File: src/rtl/snake_sequencer_if.sv
// snake_sequencer_if
// Groups the sequencer's link to the logic datapath and to the LED matrix.
//   master (sequencer side):
//     out logic_tick       tick request to the logic datapath
//     out no_update        with logic_tick: blink the head, no movement
//     out direction_state  current heading (UP=0, DOWN=1, LEFT=2, RIGHT=3)
//     out row_cathode      one-cold row enable
//     out column_anode     lit columns of the active row
//     in  logic_done       logic datapath finished its tick
//     in  game_end         collision flag, qualified by logic_done
//     in  led_array        frame buffer, row r = bits [r*COLS +: COLS]
//   slave (datapath / matrix side): the same signals, opposite directions.
interface snake_sequencer_if #(
    parameter int ROWS = 8,
    parameter int COLS = 8
);
    logic                   logic_tick;
    logic                   no_update;
    logic [1:0]             direction_state;
    logic [ROWS-1:0]        row_cathode;
    logic [COLS-1:0]        column_anode;
    logic                   logic_done;
    logic                   game_end;
    logic [ROWS*COLS-1:0]   led_array;

    modport master (
        output logic_tick, no_update, direction_state, row_cathode, column_anode,
        input  logic_done, game_end, led_array
    );

    modport slave (
        input  logic_tick, no_update, direction_state, row_cathode, column_anode,
        output logic_done, game_end, led_array
    );
endinterface

File: src/rtl/snake_sequencer.sv
// snake_sequencer
// Frame sequencer for the snake game: state update, direction intake through a
// turn queue, logic datapath tick with timeout, and multiplexed LED display.
// Ports:
//   clka          sole clock, rising edge
//   restart_n     asynchronous active-low reset
//   direction_in  buttons, one-hot: UP=0001, DOWN=0010, LEFT=0100, RIGHT=1000
//   pause_in      pause button, active high
//   bus           snake_sequencer_if.master (datapath handshake + LED matrix)
//   game_state    INIT=0, RUN=1, STOP=2, PAUSE=3
//   exec_state    UPDATE=0, CHECK=1, INPUT=2, WAIT_LOGIC=3, DISPLAY=4
//   timeout_err   sticky flag: the logic datapath failed to answer in time
module snake_sequencer #(
    parameter int ROWS           = 8,
    parameter int COLS           = 8,
    parameter int DISPLAY_CYCLES = 4,
    parameter int TURN_DEPTH     = 2,
    parameter int LOGIC_TIMEOUT  = 255
) (
    input  logic                    clka,
    input  logic                    restart_n,
    input  logic [3:0]              direction_in,
    input  logic                    pause_in,
    snake_sequencer_if.master       bus,
    output logic [1:0]              game_state,
    output logic [2:0]              exec_state,
    output logic                    timeout_err
);
    localparam int RW = $clog2(ROWS);
    localparam int SW = (DISPLAY_CYCLES > 1) ? $clog2(DISPLAY_CYCLES) : 1;
    localparam int TW = $clog2(LOGIC_TIMEOUT + 1);
    localparam int QW = $clog2(TURN_DEPTH + 1);

    localparam logic [RW-1:0]   ROW_LAST  = RW'(ROWS - 1);
    localparam logic [SW-1:0]   SCAN_LAST = SW'(DISPLAY_CYCLES - 1);
    localparam logic [TW-1:0]   WAIT_LAST = TW'(LOGIC_TIMEOUT - 1);
    localparam logic [QW-1:0]   Q_FULL    = QW'(TURN_DEPTH);
    localparam logic [ROWS-1:0] ONE_ROW   = ROWS'(1);
    localparam logic [1:0]      DIR_RIGHT = 2'd3;

    typedef enum logic [2:0] {
        EX_UPDATE     = 3'd0,
        EX_CHECK      = 3'd1,
        EX_INPUT      = 3'd2,
        EX_WAIT_LOGIC = 3'd3,
        EX_DISPLAY    = 3'd4
    } exec_t;

    typedef enum logic [1:0] {
        GS_INIT  = 2'd0,
        GS_RUN   = 2'd1,
        GS_STOP  = 2'd2,
        GS_PAUSE = 2'd3
    } game_t;

    function automatic logic is_onehot4(input logic [3:0] v);
        return v inside {4'b0001, 4'b0010, 4'b0100, 4'b1000};
    endfunction

    function automatic logic [1:0] encode_dir(input logic [3:0] v);
        case (v)
            4'b0001: return 2'd0;
            4'b0010: return 2'd1;
            4'b0100: return 2'd2;
            default: return 2'd3;
        endcase
    endfunction

    // Opposite headings differ only in bit 0 (UP/DOWN, LEFT/RIGHT).
    function automatic logic turn_allowed(input logic [1:0] req, input logic [1:0] ref_dir);
        return (req != ref_dir) && (req != (ref_dir ^ 2'b01));
    endfunction

    // Control state
    exec_t              exec_q, exec_d;
    game_t              game_q, game_d;
    logic [1:0]         dir_q, dir_d;
    logic [1:0]         queue [TURN_DEPTH];
    logic [1:0]         queue_d [TURN_DEPTH];
    logic [QW-1:0]      q_cnt, q_cnt_d, cnt_after_pop;
    logic               start_pend, pause_pend, end_pend;
    logic               start_set, pause_set, end_set;
    logic [TW-1:0]      wait_cnt, wait_d;
    logic [RW-1:0]      row_cnt, row_d;
    logic [SW-1:0]      scan_cnt, scan_d;
    logic [3:0]         dir_prev;
    logic               pause_prev;
    logic               timeout_q, timeout_hit;

    // Display output registers
    logic [ROWS-1:0]    row_cathode_p0, row_cathode_d;
    logic [COLS-1:0]    column_anode_p0, column_anode_d;

    logic               press, pop, accept;
    logic [1:0]         press_dir, tail_dir;

    always_ff @(posedge clka or negedge restart_n) begin
        if (!restart_n) exec_q <= EX_UPDATE;
        else            exec_q <= exec_d;
    end

    always_comb begin
        exec_d      = exec_q;
        timeout_hit = 1'b0;
        case (exec_q)
            EX_UPDATE: exec_d = EX_CHECK;
            EX_CHECK:  exec_d = (game_q == GS_INIT || game_q == GS_PAUSE) ? EX_DISPLAY : EX_INPUT;
            EX_INPUT:  exec_d = EX_WAIT_LOGIC;
            EX_WAIT_LOGIC: begin
                if (bus.logic_done) begin
                    exec_d = EX_DISPLAY;
                end else if (wait_cnt == WAIT_LAST) begin
                    exec_d      = EX_DISPLAY;
                    timeout_hit = 1'b1;
                end
            end
            EX_DISPLAY: begin
                if (row_cnt == ROW_LAST && scan_cnt == SCAN_LAST) exec_d = EX_UPDATE;
            end
            default: exec_d = EX_UPDATE;
        endcase
    end

    always_comb begin
        press     = is_onehot4(direction_in) && (dir_prev == 4'd0);
        press_dir = encode_dir(direction_in);

        // A pop leaves the tail in place, and when the queue drains the popped
        // entry becomes direction_state, so the reference is the pre-pop tail.
        pop           = (exec_q == EX_CHECK) && (game_q == GS_RUN) && (q_cnt != '0);
        cnt_after_pop = q_cnt - QW'(pop);
        tail_dir      = dir_q;
        for (int i = 0; i < TURN_DEPTH; i++) begin
            if (q_cnt == QW'(i + 1)) tail_dir = queue[i];
        end
        accept = press && (game_q == GS_INIT || game_q == GS_RUN) &&
                 turn_allowed(press_dir, tail_dir) && (cnt_after_pop != Q_FULL);

        queue_d = queue;
        if (pop) begin
            for (int i = 0; i < TURN_DEPTH - 1; i++) queue_d[i] = queue[i + 1];
        end
        if (accept) begin
            for (int i = 0; i < TURN_DEPTH; i++) begin
                if (cnt_after_pop == QW'(i)) queue_d[i] = press_dir;
            end
        end
        q_cnt_d = cnt_after_pop + QW'(accept);
        dir_d   = pop ? queue[0] : dir_q;

        start_set = press && (game_q == GS_INIT);
        pause_set = pause_in && !pause_prev;
        end_set   = (exec_q == EX_WAIT_LOGIC) && bus.logic_done && bus.game_end;

        game_d = game_q;
        if (exec_q == EX_UPDATE) begin
            if (end_pend && game_q == GS_RUN)          game_d = GS_STOP;
            else if (pause_pend && game_q == GS_RUN)   game_d = GS_PAUSE;
            else if (pause_pend && game_q == GS_PAUSE) game_d = GS_RUN;
            else if (start_pend && game_q == GS_INIT)  game_d = GS_RUN;
        end

        wait_d = (exec_q == EX_WAIT_LOGIC && exec_d == EX_WAIT_LOGIC) ? wait_cnt + TW'(1) : '0;

        // row_cnt/scan_cnt index the row shown in the current DISPLAY cycle;
        // the output registers load from the next index so the lit row lines
        // up with exec_state and the matrix blanks as soon as DISPLAY ends.
        row_d  = '0;
        scan_d = '0;
        if (exec_q == EX_DISPLAY && exec_d == EX_DISPLAY) begin
            if (row_cnt == ROW_LAST) begin
                row_d  = '0;
                scan_d = scan_cnt + SW'(1);
            end else begin
                row_d  = row_cnt + RW'(1);
                scan_d = scan_cnt;
            end
        end

        row_cathode_d  = '1;
        column_anode_d = '0;
        if (exec_d == EX_DISPLAY) begin
            row_cathode_d  = ~(ONE_ROW << row_d);
            column_anode_d = bus.led_array[int'(row_d) * COLS +: COLS];
        end
    end

    always_ff @(posedge clka or negedge restart_n) begin
        if (!restart_n) begin
            game_q          <= GS_INIT;
            dir_q           <= DIR_RIGHT;
            for (int i = 0; i < TURN_DEPTH; i++) queue[i] <= '0;
            q_cnt           <= '0;
            start_pend      <= 1'b0;
            pause_pend      <= 1'b0;
            end_pend        <= 1'b0;
            wait_cnt        <= '0;
            row_cnt         <= '0;
            scan_cnt        <= '0;
            dir_prev        <= 4'd0;
            pause_prev      <= 1'b0;
            timeout_q       <= 1'b0;
            row_cathode_p0  <= '1;
            column_anode_p0 <= '0;
        end else begin
            game_q          <= game_d;
            dir_q           <= dir_d;
            queue           <= queue_d;
            q_cnt           <= q_cnt_d;
            // Old requests are consumed in UPDATE; an event arriving in that
            // same cycle is kept for the next frame.
            start_pend      <= (exec_q == EX_UPDATE) ? start_set : (start_pend | start_set);
            pause_pend      <= (exec_q == EX_UPDATE) ? pause_set : (pause_pend | pause_set);
            end_pend        <= (exec_q == EX_UPDATE) ? end_set   : (end_pend   | end_set);
            wait_cnt        <= wait_d;
            row_cnt         <= row_d;
            scan_cnt        <= scan_d;
            dir_prev        <= direction_in;
            pause_prev      <= pause_in;
            timeout_q       <= timeout_q | timeout_hit;
            row_cathode_p0  <= row_cathode_d;
            column_anode_p0 <= column_anode_d;
        end
    end

    assign game_state          = game_q;
    assign exec_state          = exec_q;
    assign timeout_err         = timeout_q;
    assign bus.direction_state = dir_q;
    assign bus.logic_tick      = (exec_q == EX_INPUT);
    assign bus.no_update       = (exec_q == EX_INPUT) && (game_q == GS_STOP);
    assign bus.row_cathode     = row_cathode_p0;
    assign bus.column_anode    = column_anode_p0;
endmodule

File: src/flat_wrapper.sv
// flat-port wrapper written by rule: the top's interface ports become plain ports
module snake_sequencer_flat 
#(
    parameter int ROWS           = 8,
    parameter int COLS           = 8,
    parameter int DISPLAY_CYCLES = 4,
    parameter int TURN_DEPTH     = 2,
    parameter int LOGIC_TIMEOUT  = 255
)
  (clka, restart_n, direction_in, pause_in, game_state, exec_state, timeout_err, bus_logic_tick, bus_no_update, bus_direction_state, bus_row_cathode, bus_column_anode, bus_logic_done, bus_game_end, bus_led_array);
  snake_sequencer_if #(.ROWS(ROWS), .COLS(COLS)) bus_i ();
  input  logic clka;
  input  logic restart_n;
  input  logic [3:0] direction_in;
  input  logic pause_in;
  output logic [1:0] game_state;
  output logic [2:0] exec_state;
  output logic timeout_err;
  output wire logic [$bits(bus_i.logic_tick)-1:0] bus_logic_tick;
  output wire logic [$bits(bus_i.no_update)-1:0] bus_no_update;
  output wire logic [$bits(bus_i.direction_state)-1:0] bus_direction_state;
  output wire logic [$bits(bus_i.row_cathode)-1:0] bus_row_cathode;
  output wire logic [$bits(bus_i.column_anode)-1:0] bus_column_anode;
  input wire logic [$bits(bus_i.logic_done)-1:0] bus_logic_done;
  input wire logic [$bits(bus_i.game_end)-1:0] bus_game_end;
  input wire logic [$bits(bus_i.led_array)-1:0] bus_led_array;
  assign bus_logic_tick = bus_i.logic_tick;
  assign bus_no_update = bus_i.no_update;
  assign bus_direction_state = bus_i.direction_state;
  assign bus_row_cathode = bus_i.row_cathode;
  assign bus_column_anode = bus_i.column_anode;
  assign bus_i.logic_done = bus_logic_done;
  assign bus_i.game_end = bus_game_end;
  assign bus_i.led_array = bus_led_array;
  snake_sequencer #(.ROWS(ROWS), .COLS(COLS), .DISPLAY_CYCLES(DISPLAY_CYCLES), .TURN_DEPTH(TURN_DEPTH), .LOGIC_TIMEOUT(LOGIC_TIMEOUT)) u_core (.clka(clka), .restart_n(restart_n), .direction_in(direction_in), .pause_in(pause_in), .bus(bus_i), .game_state(game_state), .exec_state(exec_state), .timeout_err(timeout_err));
endmodule
File: config.mk
export PLATFORM = asap7
export DESIGN_NAME = snake_sequencer_flat
export DESIGN_NICKNAME = d
export VERILOG_FILES = /design/src/rtl/snake_sequencer_if.sv /design/src/rtl/snake_sequencer.sv /design/src/flat_wrapper.sv
export SDC_FILE = /design/constraint.sdc
export NUM_CORES = 1
export LEC_CHECK = 0
export ABC_CLOCK_PERIOD_IN_PS = 630
export BUFFER_PORTS_ARGS = -buffer_cell BUFx2_ASAP7_75t_R
export CAP_MARGIN = 20
export CORE_ASPECT_RATIO = 1.25
export CORE_MARGIN = 2.5
export CORE_UTILIZATION = 55
export CORNER = WC
export CTS_BUF_LIST = BUFx4_ASAP7_75t_R
export DETAILED_ROUTE_END_ITERATION = 10
export PLACE_DENSITY = 0.88
export SLEW_MARGIN = 10
export SYNTH_ARGS = -nofsm -noshare
export SYNTH_HDL_FRONTEND = slang
export SYNTH_SLANG_ARGS = --single-unit
File: constraint.sdc
# times in ps, capacitances in fF
create_clock -name clka -period 630 [get_ports clka]
set_input_delay 31.5 -clock clka [delete_from_list [all_inputs] [get_ports clka]]
set_output_delay 31.5 -clock clka [all_outputs]
set_load 2 [all_outputs]
File: asap7_excerpts/config.mk
# Excerpt of asap7/config.mk
# The design's config.mk overrides what is set with ?=.
export DONT_USE_CELLS          = *x1p*_ASAP7* *xp*_ASAP7*
export DONT_USE_CELLS          += SDF* ICG*
export IO_PLACER_H             ?= M4
export IO_PLACER_V             ?= M5
export MIN_ROUTING_LAYER       ?= M2
export MIN_CLK_ROUTING_LAYER   ?= M4
export MAX_ROUTING_LAYER       ?= M7
File: asap7_excerpts/tech.lef
# Excerpt of asap7/lef/asap7_tech_1x_201209.lef
LAYER M2
  TYPE ROUTING ;
  DIRECTION HORIZONTAL ;
  WIDTH 0.018 ;
  PITCH 0.045 0.036 ;
END M2
LAYER M3
  TYPE ROUTING ;
  DIRECTION VERTICAL ;
  PITCH 0.036 ;
  WIDTH 0.018 ;
END M3
LAYER M4
  TYPE ROUTING ;
  DIRECTION HORIZONTAL ;
  PITCH 0.048 ;
  WIDTH 0.024 ;
END M4
LAYER M5
  TYPE ROUTING ;
  DIRECTION VERTICAL ;
  PITCH 0.048 ;
  WIDTH 0.024 ;
END M5
LAYER M6
  TYPE ROUTING ;
  DIRECTION HORIZONTAL ;
  PITCH 0.064 ;
  WIDTH 0.032 ;
END M6
LAYER M7
  TYPE ROUTING ;
  DIRECTION VERTICAL ;
  PITCH 0.064 ;
  WIDTH 0.032 ;
  TYPE ROUTING ;
  DIRECTION VERTICAL ;
END M7
# Excerpt of asap7/lef/asap7sc7p5t_28_R_1x_220121a.lef
SITE asap7sc7p5t
  CLASS CORE ;
  SIZE 0.054 BY 0.270 ;
END asap7sc7p5t
File: asap7_excerpts/setRC.tcl
# Excerpt of asap7/setRC.tcl
# kohm/um and fF/um, for estimates until the routed wires are extracted.
set_layer_rc -layer M2 -resistance 4.62311E-02 -capacitance 1.84542E-01
set_layer_rc -layer M3 -resistance 3.63251E-02 -capacitance 1.53955E-01
set_layer_rc -layer M4 -resistance 2.03083E-02 -capacitance 1.89434E-01
set_layer_rc -layer M5 -resistance 1.93005E-02 -capacitance 1.71593E-01
set_layer_rc -layer M6 -resistance 1.18619E-02 -capacitance 1.76146E-01
set_layer_rc -layer M7 -resistance 1.25311E-02 -capacitance 1.47030E-01
set_wire_rc -signal -resistance 3.23151E-02 -capacitance 1.73323E-01
set_wire_rc -clock -resistance 5.13971E-02 -capacitance 1.44549E-01
File: asap7_excerpts/cells.lib
/* An excerpt, not the whole library; the values are those that the flow read. Cells: for some kinds
   of gate, the type with the most instances after synthesis (run 1). It also covers part of the
   worst setup path after layout (run 1). Some of that path's arcs have their delay table, in full.
   Further tables are examples, with their first few index points only. All files have the units and
   conditions of the first. Other cells, attributes and tables are omitted. */
/* asap7/lib/NLDM/asap7sc7p5t_AO_RVT_SS_nldm_211120.lib.gz */
library (asap7sc7p5t_AO_RVT_SS_nldm_211120) {
  delay_model : table_lookup;
  capacitive_load_unit (1,ff);
  leakage_power_unit : "1pW";
  time_unit : "1ps";
  voltage_unit : "1V";
  input_threshold_pct_fall : 50;
  input_threshold_pct_rise : 50;
  nom_temperature : 100;
  nom_voltage : 0.63;
  output_threshold_pct_fall : 50;
  output_threshold_pct_rise : 50;
  slew_lower_threshold_pct_fall : 10;
  slew_lower_threshold_pct_rise : 10;
  slew_upper_threshold_pct_fall : 90;
  slew_upper_threshold_pct_rise : 90;
  operating_conditions (PVT_0P63V_100C) {
    process : 1;
    temperature : 100;
    voltage : 0.63;
  }
  lu_table_template (delay_template_7x7_x1) {
    variable_1 : input_net_transition;
    variable_2 : total_output_net_capacitance;
  }
  cell (AO21x1_ASAP7_75t_R) {
    area : 0.08748;
    pin (Y) {
      direction : output;
      function : "(A1 * A2) + (B)";
      max_capacitance : 46.08;
      timing () {
        related_pin : "A2";
        timing_sense : positive_unate;
        timing_type : combinational;
        cell_rise (delay_template_7x7_x1) {
          index_1 ("5, 10, 20, 40, 80, 160, 320");
          index_2 ("0.72, 1.44, 2.88, 5.76, 11.52, 23.04, 46.08");
          values ( \
            "24.4655, 29.6977, 39.3113, 57.8986, 94.7772, 168.357, 315.449", \
            "25.9485, 31.1672, 40.7861, 59.387, 96.265, 169.87, 316.949", \
            "29.2245, 34.4322, 44.0687, 62.605, 99.4946, 173.092, 320.203", \
            "34.8006, 40.0565, 49.6817, 68.3356, 105.252, 178.875, 325.962", \
            "42.3147, 47.6701, 57.4692, 76.366, 113.337, 186.941, 334.056", \
            "53.1456, 58.6693, 68.5221, 87.3676, 124.479, 198.424, 345.4", \
            "67.5889, 73.6681, 83.787, 102.76, 139.896, 213.751, 361.178" \
          );
        }
      }
    }
    pin (A1) {
      direction : input;
      capacitance : 0.514506;
    }
    pin (A2) {
      direction : input;
      capacitance : 0.528252;
    }
    pin (B) {
      direction : input;
      capacitance : 0.529141;
    }
  }
}
/* asap7/lib/NLDM/asap7sc7p5t_INVBUF_RVT_SS_nldm_220122.lib.gz */
library (asap7sc7p5t_INVBUF_RVT_SS_nldm_211120) {
  cell (INVx1_ASAP7_75t_R) {
    area : 0.04374;
    leakage_power () {
      value : 707.158;
    }
    pin (Y) {
      direction : output;
      function : "!A";
      max_capacitance : 46.08;
    }
    pin (A) {
      direction : input;
      capacitance : 0.578766;
    }
  }
}
/* asap7/lib/NLDM/asap7sc7p5t_OA_RVT_SS_nldm_211120.lib.gz */
library (asap7sc7p5t_OA_RVT_SS_nldm_211120) {
  lu_table_template (delay_template_7x7_x1) {
    variable_1 : input_net_transition;
    variable_2 : total_output_net_capacitance;
  }
  cell (OA211x2_ASAP7_75t_R) {
    area : 0.11664;
    pin (Y) {
      direction : output;
      function : "(A1 * B * C) + (A2 * B * C)";
      max_capacitance : 92.16;
      timing () {
        related_pin : "A2";
        timing_sense : positive_unate;
        timing_type : combinational;
        cell_rise (delay_template_7x7_x1) {
          index_1 ("5, 10, 20, 40, 80, 160, 320");
          index_2 ("1.44, 2.88, 5.76, 11.52, 23.04, 46.08, 92.16");
          values ( \
            "37.2844, 43.7591, 54.6589, 74.1348, 111.435, 185.298, 332.682", \
            "38.6386, 45.1171, 56.013, 75.4973, 112.799, 186.667, 334.032", \
            "41.541, 48.0157, 58.9054, 78.4, 115.705, 189.584, 336.954", \
            "47.8231, 54.2805, 65.1626, 84.6515, 121.968, 195.848, 343.224", \
            "58.3375, 64.9339, 75.8598, 95.3524, 132.721, 206.547, 353.871", \
            "72.3161, 79.0523, 90.2397, 109.89, 147.56, 221.516, 368.843", \
            "91.0032, 98.3797, 109.835, 129.669, 167.146, 241.379, 388.786" \
          );
        }
      }
    }
    pin (A1) {
      direction : input;
      capacitance : 0.452518;
    }
    pin (A2) {
      direction : input;
      capacitance : 0.481403;
    }
    pin (B) {
      direction : input;
      capacitance : 0.364942;
    }
    pin (C) {
      direction : input;
      capacitance : 0.375156;
    }
  }
}
/* asap7/lib/NLDM/asap7sc7p5t_SEQ_RVT_SS_nldm_220123.lib */
library (asap7sc7p5t_SEQ_RVT_SS_nldm_220123) {
  lu_table_template (delay_template_7x7) {
    variable_1 : input_net_transition;
    variable_2 : total_output_net_capacitance;
  }
  power_lut_template (passive_power_template_7x1) {
    variable_1 : input_transition_time;
  }
  cell (DFFASRHQNx1_ASAP7_75t_R) {
    area : 0.37908;
    leakage_power () {
      value : 4004.39;
    }
    pin (QN) {
      direction : output;
      function : "IQN";
      max_capacitance : 46.08;
      timing () {
        related_pin : "CLK";
        timing_sense : non_unate;
        timing_type : rising_edge;
        cell_fall (delay_template_7x7) {
          index_1 ("5, 10, 20, 40, 80, 160, 320");
          index_2 ("0.72, 1.44, 2.88, 5.76, 11.52, 23.04, 46.08");
          values ( \
            "80.3453, 89.6984, 103.894, 124.444, 157.11, 215.258, 327.35", \
            "82.1774, 91.5516, 105.75, 126.286, 158.988, 217.08, 329.112", \
            "85.879, 95.2297, 109.433, 129.978, 162.66, 220.817, 332.963", \
            "92.7843, 102.134, 116.347, 136.878, 169.595, 227.733, 339.94", \
            "103.8, 113.186, 127.4, 147.952, 180.674, 238.76, 350.848", \
            "119.48, 128.851, 143.06, 163.615, 196.357, 254.443, 366.515", \
            "141.763, 151.05, 165.217, 185.76, 218.484, 276.574, 388.898" \
          );
        }
      }
    }
    pin (CLK) {
      direction : input;
      capacitance : 0.433982;
      internal_power () {
        when : "(!D * !RESETN * !SETN * !QN)";
        rise_power (passive_power_template_7x1) {
          index_1 ("5, 10, 20");
          values ( \
            "0.212268, 0.210696, 0.208206" \
          );
        }
      }
    }
    pin (D) {
      direction : input;
      capacitance : 0.527811;
    }
    pin (RESETN) {
      direction : input;
      capacitance : 0.704025;
    }
    pin (SETN) {
      direction : input;
      capacitance : 1.02641;
    }
    ff (IQN,IQNN) {
      clear : "!SETN";
      clocked_on : "CLK";
      next_state : "!D";
      preset : "!RESETN";
    }
  }
}
/* asap7/lib/NLDM/asap7sc7p5t_SIMPLE_RVT_SS_nldm_211120.lib.gz */
library (asap7sc7p5t_SIMPLE_RVT_SS_nldm_211120) {
  power_lut_template (power_template_7x7_x1) {
    variable_1 : input_transition_time;
    variable_2 : total_output_net_capacitance;
  }
  cell (AND2x2_ASAP7_75t_R) {
    area : 0.08748;
    leakage_power () {
      value : 2258.46;
    }
    pin (Y) {
      direction : output;
      function : "(A * B)";
      max_capacitance : 92.16;
      internal_power () {
        related_pin : "B";
        rise_power (power_template_7x7_x1) {
          index_1 ("5, 10, 20");
          index_2 ("1.44, 2.88, 5.76");
          values ( \
            "0.138848, 0.144898, 0.150271", \
            "0.13715, 0.142799, 0.148319", \
            "0.133599, 0.138831, 0.144043" \
          );
        }
      }
    }
    pin (A) {
      direction : input;
      capacitance : 0.447496;
    }
    pin (B) {
      direction : input;
      capacitance : 0.490388;
    }
  }
}
# ---- The excerpt's cells in the synthesized netlist (run 1)
# lib_cell n area_um2
set synth_cell_usage {}
lappend synth_cell_usage {INVx1 57 2.493}
lappend synth_cell_usage {DFFASRHQNx1 51 19.333}
lappend synth_cell_usage {AND2x2 30 2.624}
lappend synth_cell_usage {OA211x2 27 3.149}
lappend synth_cell_usage {AO21x1 17 1.487}
lappend synth_cell_usage {{other types (31)} 187 18.794}
lappend synth_cell_usage {{all cells} 369 47.881}

# ---- Worst setup path after layout (run 1), arc by arc
# With extracted wires. A load is pins plus wire; the timer also models wire resistance, so a delay can differ from the table's value at that load.
dict set report layout_path_start {
  path_type {reg2reg}
  launch_clk_at_ps 82.4
}
# lib_cell pins edges wire_delay_in_ps input_slew_ps fanout load_cap_fF arc_delay_ps
set layout_arcs {}
lappend layout_arcs {DFFASRHQNx1 {CLK to QN} {rise to fall} 0.0 40.3 11 7.34 145.6}
lappend layout_arcs {NAND2x1 {A to Y} {fall to rise} 0.4 104.9 7 5.29 80.3}
lappend layout_arcs {AO21x1 {A2 to Y} {rise to rise} 0.3 103.2 2 1.47 51.0}
lappend layout_arcs {AND4x1 {D to Y} {rise to rise} 0.2 29.7 1 0.74 48.2}
lappend layout_arcs {OA211x2 {A2 to Y} {rise to rise} 0.1 23.6 9 6.87 63.5}
lappend layout_arcs {AO32x1 {A1 to Y} {rise to rise} 0.4 61.2 1 0.68 47.4}
lappend layout_arcs {AO221x1 {A2 to Y} {rise to rise} 0.1 24.7 1 0.70 42.4}
dict set report layout_path_end {
  arrival_ps 562.4
  required_time_ps 690.0
  path_slack_ps 127.6
}

==> flow_metrics.tcl, run 1 <==
set metrics [dict create \
    drt_wl_total_mm 1.077 \
    p_leak_nw 582.1 \
    multi_input_area_um2 23.02 \
    die_y_um 15.43 \
    num_antenna_cells 0 \
    synth_cells 369 \
    min_period_ps 502.4 \
    seq_area_um2 19.33 \
    max_freq_mhz 1990 \
    drv_cap 0 \
    clk_latency_ps 83 \
    vias_per_cell 6.344 \
    die_area_um2 205.9 \
    route.m3.wl_um 492 \
    syn_area_um2 47.88 \
    critical_path_arrival_ps 562 \
    clock_sinks 51 \
    total_power_uw 272.5 \
    cp_max_fo 11 \
    rows 37 \
    stdcell_count 584 \
    cts_tree "done" \
    grt_max_degree 52 \
    gp_congestion 0.5514 \
    wl_m2_um 311 \
    power.ir.vdd_worst_uv 1922 \
    grt_pass1_wl_mm 1.683 \
    grt_setup_unrepaired "false" \
    die_w_um 13.35 \
    ys_seq_area_share_pct 40.38 \
    synth.distinct_cells 36 \
    clock_path_buffers 2 \
    synth-seq-cells 51 \
    timing.critical_path.from "u_core.q_cnt[1]$_DFF_PN0_" \
    r2r-start "u_core.q_cnt[1]$_DFF_PN0_" \
    fin_skew_ps 5.505 \
    cts_buffers 5 \
    start_kind "register" \
    vias 3705 \
    path_class "reg -> reg" \
    avgSynthCellArea_um2 0.1298 \
    finalHoldViolCount 0 \
    clk_pin_slew_ps 40 \
    cp-end-kind "register" \
    setup_viol 0 \
    cts_root_buf "BUFx4" \
    core_um2 82.54 \
    power_density_nw_per_um2 4652 \
    worstMarginPinSlew_ps 246.4 \
    grt_pass1_vias 3517 \
    dr.first_iter.drc_count 104 \
    wl_per_cell_um 1.844 \
    r2r_end "u_core.queue[0]$_DFFE_PN0P_" \
    ys_warn_count 1 \
    htree_levels 2 \
    nNetsFinal 583 \
    slew_headroom_pct 23.01 \
    hp-class "in -> reg" \
    slew_violations 0 \
    syn_to_final_growth_pct 22.35 \
    hpwl_um 887.7 \
    place_inst 563 \
    worst_ep_required_time_ps 690 \
    grt_usage_pct 6.162 \
    fill_cells 426 \
    setup_tns_ps 0 \
    outcome "finished clean" \
    wl_m4_um 184 \
    ant_nets 0 \
    reg2reg_slack_ps 128 \
    fin_crit_sh_pct 79.74 \
    ios 99 \
    start_util_pct 58.01 \
    grt-ovfl-total 0 \
    r2r_cells 6 \
    drive_above_1_share_pct 42.16 \
    io_buffers 98 \
    critPathCapture "u_core.queue[0]$_DFFE_PN0P_" \
    first_pass_iters 3 \
    route.detailed.drc 0 \
]
## area by class of cell
type,count,share of cell area (%)
multi-input combinational,224,39.30
sequential,51,33.00
timing repair buffer,114,14.29
inverter,63,4.853
tie,51,3.808
tap,74,3.683
clock buffer,5,0.8711
clock inverter,2,0.1991
## cell usage after synthesis (all sizes together)
| library cell | number | area [um2] |
|---|---|---|
| INV | 63 | 2.843 |
| DFFASRHQN | 51 | 19.33 |
| NAND2 | 31 | 2.770 |
| AND2 | 30 | 2.624 |
| BUF | 30 | 2.639 |
| OA211 | 27 | 3.149 |
| OR3 | 24 | 2.100 |
| AND3 | 23 | 2.027 |
| AO21 | 17 | 1.487 |
| OA21 | 13 | 1.327 |
| OAI21 | 9 | 1.050 |
| AO32 | 6 | 0.6998 |
| OR4 | 6 | 0.6124 |
| OR2 | 5 | 0.4374 |
| XOR2 | 4 | 0.6415 |
| AND4 | 3 | 0.3062 |
| AND5 | 3 | 0.3499 |
| AO221 | 3 | 0.4374 |
| AOI21 | 3 | 0.3499 |
| NOR2 | 3 | 0.3208 |
| XNOR2 | 3 | 0.4811 |
| AO22 | 2 | 0.2624 |
| AOI221 | 2 | 0.4082 |
| OA31 | 2 | 0.4374 |
| OR5 | 2 | 0.2333 |
| AO222 | 1 | 0.1750 |
| AOI211 | 1 | 0.1750 |
| NOR3 | 1 | 0.1604 |
| TIEHI | 1 | 0.04374 |
## through the flow
step	setup WS (ps)	util, %	area (um2)	hold WS [ps]
6_report	127.6	70.98	58.58	6.259
5_1_grt	110.5	70.98	58.58	1.621
4_1_cts	135.5	70.98	58.58	2.960
3_5_place_dp	135.2	68.98	56.93	40.40
3_3_place_gp	143.7	68.98	56.93	40.56
2_1_floorplan	155.7	-	50.07	-11.34
## repair_timing
action,4_1_cts,5_1_grt
setup buffers,0,0
hold buffers,14,0
endpoints found under the hold margin,48,0
gates resized for setup,0,0
## routing by layer
metal  track usage, %  up-vias
M1                  -     1466
M2              10.42     1939
M7                  0        -
M4              4.827       50
M3              11.64      248
M6                  0        0
M5              3.660        2
## cells by family (layout without fill, tap and decap cells)
group / count (synthesis) / in the layout / synth area share, %
AO/OA/AOI/OAI: 86 / 86 / 20.80
XOR/XNOR: 7 / 7 / 2.345
buffers and inverters: 93 / 184 / 11.45
flip-flops: 51 / 51 / 40.38
other: 1 / 51 / 0.09135
AND/OR/NAND/NOR: 131 / 131 / 24.94
## how the worst min path moves through the flow
stage / from / endpoint / depth (start not counted)
6_report: direction_in[1] / u_core.dir_prev[1]$_DFF_PN0_ / 3
5_1_grt: direction_in[1] / u_core.dir_prev[1]$_DFF_PN0_ / 3
4_1_cts: direction_in[1] / u_core.dir_prev[1]$_DFF_PN0_ / 3
3_5_place_dp: pause_in / u_core.pause_prev$_DFF_PN0_ / 1
3_3_place_gp: pause_in / u_core.pause_prev$_DFF_PN0_ / 1
2_1_floorplan: restart_n / u_core.bus.direction_state[0]$_DFFE_PN1P_ / 0
## cell usage in the layout, fill, tap and decap left out, types with 3 or more instances in the layout
master         n
AO221x1        3
AND3x1        22
AOI21x1        3
TIEHIx1       51
XNOR2x2        3
AND2x2        30
AND4x1         3
BUFx2        112
AND5x1         3
OAI21x1        9
DFFASRHQNx1   51
INVx1         57
NAND2x1       30
OR3x1         24
AO32x1         6
OA211x2       27
XOR2x2         4
BUFx4          5
OR2x2          5
AO21x1        17
OR4x1          6
OA21x2        13
INVx2          8
## flip-flops by register name (all words and copies together) (netlist names)
| register | count |
|---|---|
| u_core.start_pend | 1 |
| u_core.wait_cnt | 8 |
| u_core.bus.column_anode | 8 |
| u_core.pause_pend | 1 |
| u_core.timeout_err | 1 |
| u_core.queue | 4 |
| u_core.pause_prev | 1 |
| u_core.bus.row_cathode | 8 |
| u_core.scan_cnt | 2 |
| u_core.exec_state | 3 |
| u_core.q_cnt | 2 |
| u_core.row_cnt | 3 |
| u_core.end_pend | 1 |
| u_core.game_state | 2 |
| u_core.bus.direction_state | 2 |
| u_core.dir_prev | 4 |
## where the power goes
group,total (mW),internal [mW],switching (mW)
Clock,0.0338,0.0120,0.0219
Sequential,0.0996,0.0830,0.0165
Combinational,0.139,0.0688,0.0699
## critical path, cell delays in order (launching register included)
cell and delay (ps):
DFFASRHQNx1 146, NAND2x1 80, AO21x1 51, AND4x1 48, OA211x2 63, AO32x1 47, AO221x1 42
Note: power is estimated with default switching activity, not from simulation.
==> inputs of run 2 (changes only) <==
--- a/config.mk
+++ b/config.mk
@@ -5,16 +5,17 @@
 export SDC_FILE = /design/constraint.sdc
 export NUM_CORES = 1
 export LEC_CHECK = 0
-export ABC_CLOCK_PERIOD_IN_PS = 630
+export ABC_AREA = 1
+export ABC_CLOCK_PERIOD_IN_PS = 450
 export BUFFER_PORTS_ARGS = -buffer_cell BUFx2_ASAP7_75t_R
 export CAP_MARGIN = 20
 export CORE_ASPECT_RATIO = 1.25
 export CORE_MARGIN = 2.5
-export CORE_UTILIZATION = 55
+export CORE_UTILIZATION = 51
 export CORNER = WC
 export CTS_BUF_LIST = BUFx4_ASAP7_75t_R
 export DETAILED_ROUTE_END_ITERATION = 10
-export PLACE_DENSITY = 0.88
+export PLACE_DENSITY = 0.85
 export SLEW_MARGIN = 10
 export SYNTH_ARGS = -nofsm -noshare
 export SYNTH_HDL_FRONTEND = slang
==> constraint.sdc (replaced) <==
# times in ps, capacitances in fF
create_clock -name clka -period 450 [get_ports clka]
set_input_delay 22.5 -clock clka [delete_from_list [all_inputs] [get_ports clka]]
set_output_delay 22.5 -clock clka [all_outputs]
set_load 2 [all_outputs]
==> run 2 against run 1 <==
Net effect: the flow now finishes with violations (hold timing); fmax increased by 13%; clock skew decreased by 0.28 ps; largest cell class unchanged; wire length increased by 17%; critical endpoint is now u_core.bus.column_anode[0]$_DFF_PN0_; critical path type unchanged; non-clock buffer count increased by 43.
==> flow_metrics.tcl, run 2 <==
set metrics [dict create \
    num_antenna_cells 0 \
    core_um2 96.23 \
    wl_m4_um 223 \
    grt-ovfl-total 0 \
    finalHoldViolCount 2 \
    crit_family "buffers and inverters" \
    io_buffers 98 \
    total_power_uw 480.2 \
    fin_skew_ps 5.229 \
    synth_common_cells "INVx1, DFFASRHQNx1, AND3x1, AO21x1, OR3x1" \
    power_density_nw_per_um2 7282 \
    synth-seq-cells 51 \
    ys_seq_area_share_pct 37.72 \
    layout_commonest_cell "BUFx2" \
    drive_above_1_share_pct 33.06 \
    slew_headroom_pct 20.21 \
    failed_checks "hold timing" \
    cp_num_buf_inv 4 \
    cts_root_buf "BUFx4" \
    gp_congestion 0.5533 \
    wl_per_cell_um 1.843 \
    grt_pass1_vias 3939 \
    grt_setup_unrepaired "true" \
    clock_sinks 51 \
    min_period_ps 444.6 \
    dr.first_iter.drc_count 132 \
    critical_path_arrival_ps 499 \
    grt_pass1_wl_mm 1.926 \
    htree_levels 2 \
    synthMostInstantiatedCell "INVx1" \
    first_pass_iters 4 \
    grt_max_degree 52 \
    mostFrequentLayoutCells "BUFx2, INVx1, DFFASRHQNx1, TIEHIx1, AND3x1" \
    syn_area_um2 51.25 \
    p_leak_nw 687.6 \
    routed.top_layer "M5" \
    cp-end-kind "register" \
    worst_ep_required_time_ps 504 \
    wl_m2_um 357 \
    vias_per_cell 6.290 \
    outcome "complete, but fails checks" \
    max_freq_mhz 2249 \
    clock_path_buffers 2 \
    clk_latency_ps 84 \
    clk_pin_slew_ps 41 \
    hold_slack_ps -0.9396 \
    ys_warn_count 1 \
    ys.flop_type "DFFASRHQNx1" \
    die_w_um 13.97 \
    hpwl_mm 1.000 \
    start_kind "register" \
    drt_wl_total_mm 1.257 \
    rows 40 \
    design_area_um2 65.95 \
    fin_crit_sh_pct 98.81 \
    avgSynthCellArea_um2 0.1238 \
    cp_max_fo 8 \
    path_class "reg -> reg" \
    ant_nets 0 \
    synth_cells 414 \
    syn_to_final_growth_pct 28.68 \
    cts_buffers 5 \
    route.m3.wl_um 624 \
    grt_usage_pct 6.489 \
    synth_top_area_share_pct 37.72 \
    die_area_um2 226.4 \
    route.detailed.drc 0 \
    synth.distinct_cells 31 \
    drv_cap 0 \
    vias 4290 \
    placed_area_um2 62.23 \
    cts_tree "done" \
    crit_path_cell_trace "BUFx6f, INVx8, AND3x4, INVx8, NOR2x2, OAI21x1, INVx2, AND3x1, OAI21x1, AOI21x1" \
    setup_viol 0 \
    ios 99 \
    worstMarginPinSlew_ps 255.3 \
    synth_area_leaders "DFFASRHQNx1, AND3x1, AO21x1, OR3x1, OAI21x1" \
    crit_path_max_incr_delay_ps 100 \
    nNetsFinal 675 \
    die_y_um 16.21 \
    slew_violations 0 \
    async_flop_share_pct 100.0 \
    power.ir.vdd_worst_uv 2459 \
    start_util_pct 53.26 \
    synth_top_area_cell "DFFASRHQNx1" \
    setup_tns_ps 0 \
    hp-class "in -> async" \
    crit_slowest_cell "DFFASRHQNx1" \
]
-- run 2: cell count changes in the layout (fill, tap and decap cells not counted), sizes merged, moves of 19 or more --
| cell | before | now |
|---|---|---|
| AND2 | 30 | 7 |
| AND3 | 23 | 48 |
| AO21 | 17 | 45 |
| BUF | 119 | 162 |
| NOR2 | 3 | 26 |
| OA211 | 27 | 0 |
| OAI21 | 9 | 28 |
-- run 2: what timing repair did --
item	CTS	global route
resized for setup	1	8
gates cloned	0	1
endpoints found under the hold margin	48	0
setup buffers	1	16
setup endpoints to repair	5	14
hold buffers	20	0
pin swaps	0	11
-- run 2: logic make-up after synthesis --
group,Yosys count,synth area share (%)
DFF,51,37.72
and+or+nand+nor,164,29.82
AOI/OAI and AO/OA,98,19.54
xor gates and xnor gates,4,1.252
other,1,0.08535
buffers and inverters,96,11.58
-- run 2: path summary, 6_finish.rpt --
check / startpoint / end / slack [ps] / cells after the start
max: u_core.exec_state[2]$_DFF_PN0_ / u_core.bus.column_anode[0]$_DFF_PN0_ / 5 / 10
min: restart_n / u_core.bus.column_anode[2]$_DFF_PN0_ / -0.9 / 2
max reg2reg: u_core.exec_state[2]$_DFF_PN0_ / u_core.bus.column_anode[0]$_DFF_PN0_ / 5 / 10
min reg2reg: u_core.pause_prev$_DFF_PN0_ / u_core.pause_pend$_DFF_PN0_ / 95 / 1
max in group asynchronous: restart_n / u_core.bus.direction_state[1]$_DFFE_PN1P_ / 339 / 2
min in group clka: bus_led_array[52] / u_core.bus.column_anode[4]$_DFF_PN0_ / 12 / 5
-- run 2: per-layer routing --
metal  track usage (%)  up-vias
M1                   -     1675
M2               10.92     2279
M3               13.35      292
M4               5.338       44
M5               2.200        0
M6                   0        0
M7                   0        -
-- run 2: where the power goes --
group,internal [mW],switching [mW],total [mW]
Sequential,0.114,0.0167,0.130
Combinational,0.134,0.167,0.302
Clock,0.0168,0.0314,0.0481
Total,0.264,0.215,0.480
-- run 2: per-stage QoR --
| stage | setup WS (ps) | cells | utilization (%) |
|---|---|---|---|
| 3_5_place_dp | 0.3193 | 637 | 64.67 |
| 2_1_floorplan | 0.3831 | 464 | - |
| 5_1_grt | -10.07 | 682 | 68.53 |
| 3_3_place_gp | 3.596 | 637 | 64.67 |
| 6_report | 5.352 | 682 | 68.53 |
| 4_1_cts | 2.250 | 665 | 66.92 |
-- run 2: final cells by class --
| cell class | instances | area (um2) |
|---|---|---|
| tap | 80 | 2.333 |
| clock buffer | 5 | 0.5103 |
| multi-input combinational | 266 | 26.13 |
| clock inverter | 2 | 0.1166 |
| tie | 51 | 2.231 |
| sequential | 51 | 19.33 |
| fill | 504 | 30.28 |
| timing repair inverter | 1 | 0.05832 |
| inverter | 69 | 3.397 |
| timing repair buffer | 157 | 11.84 |
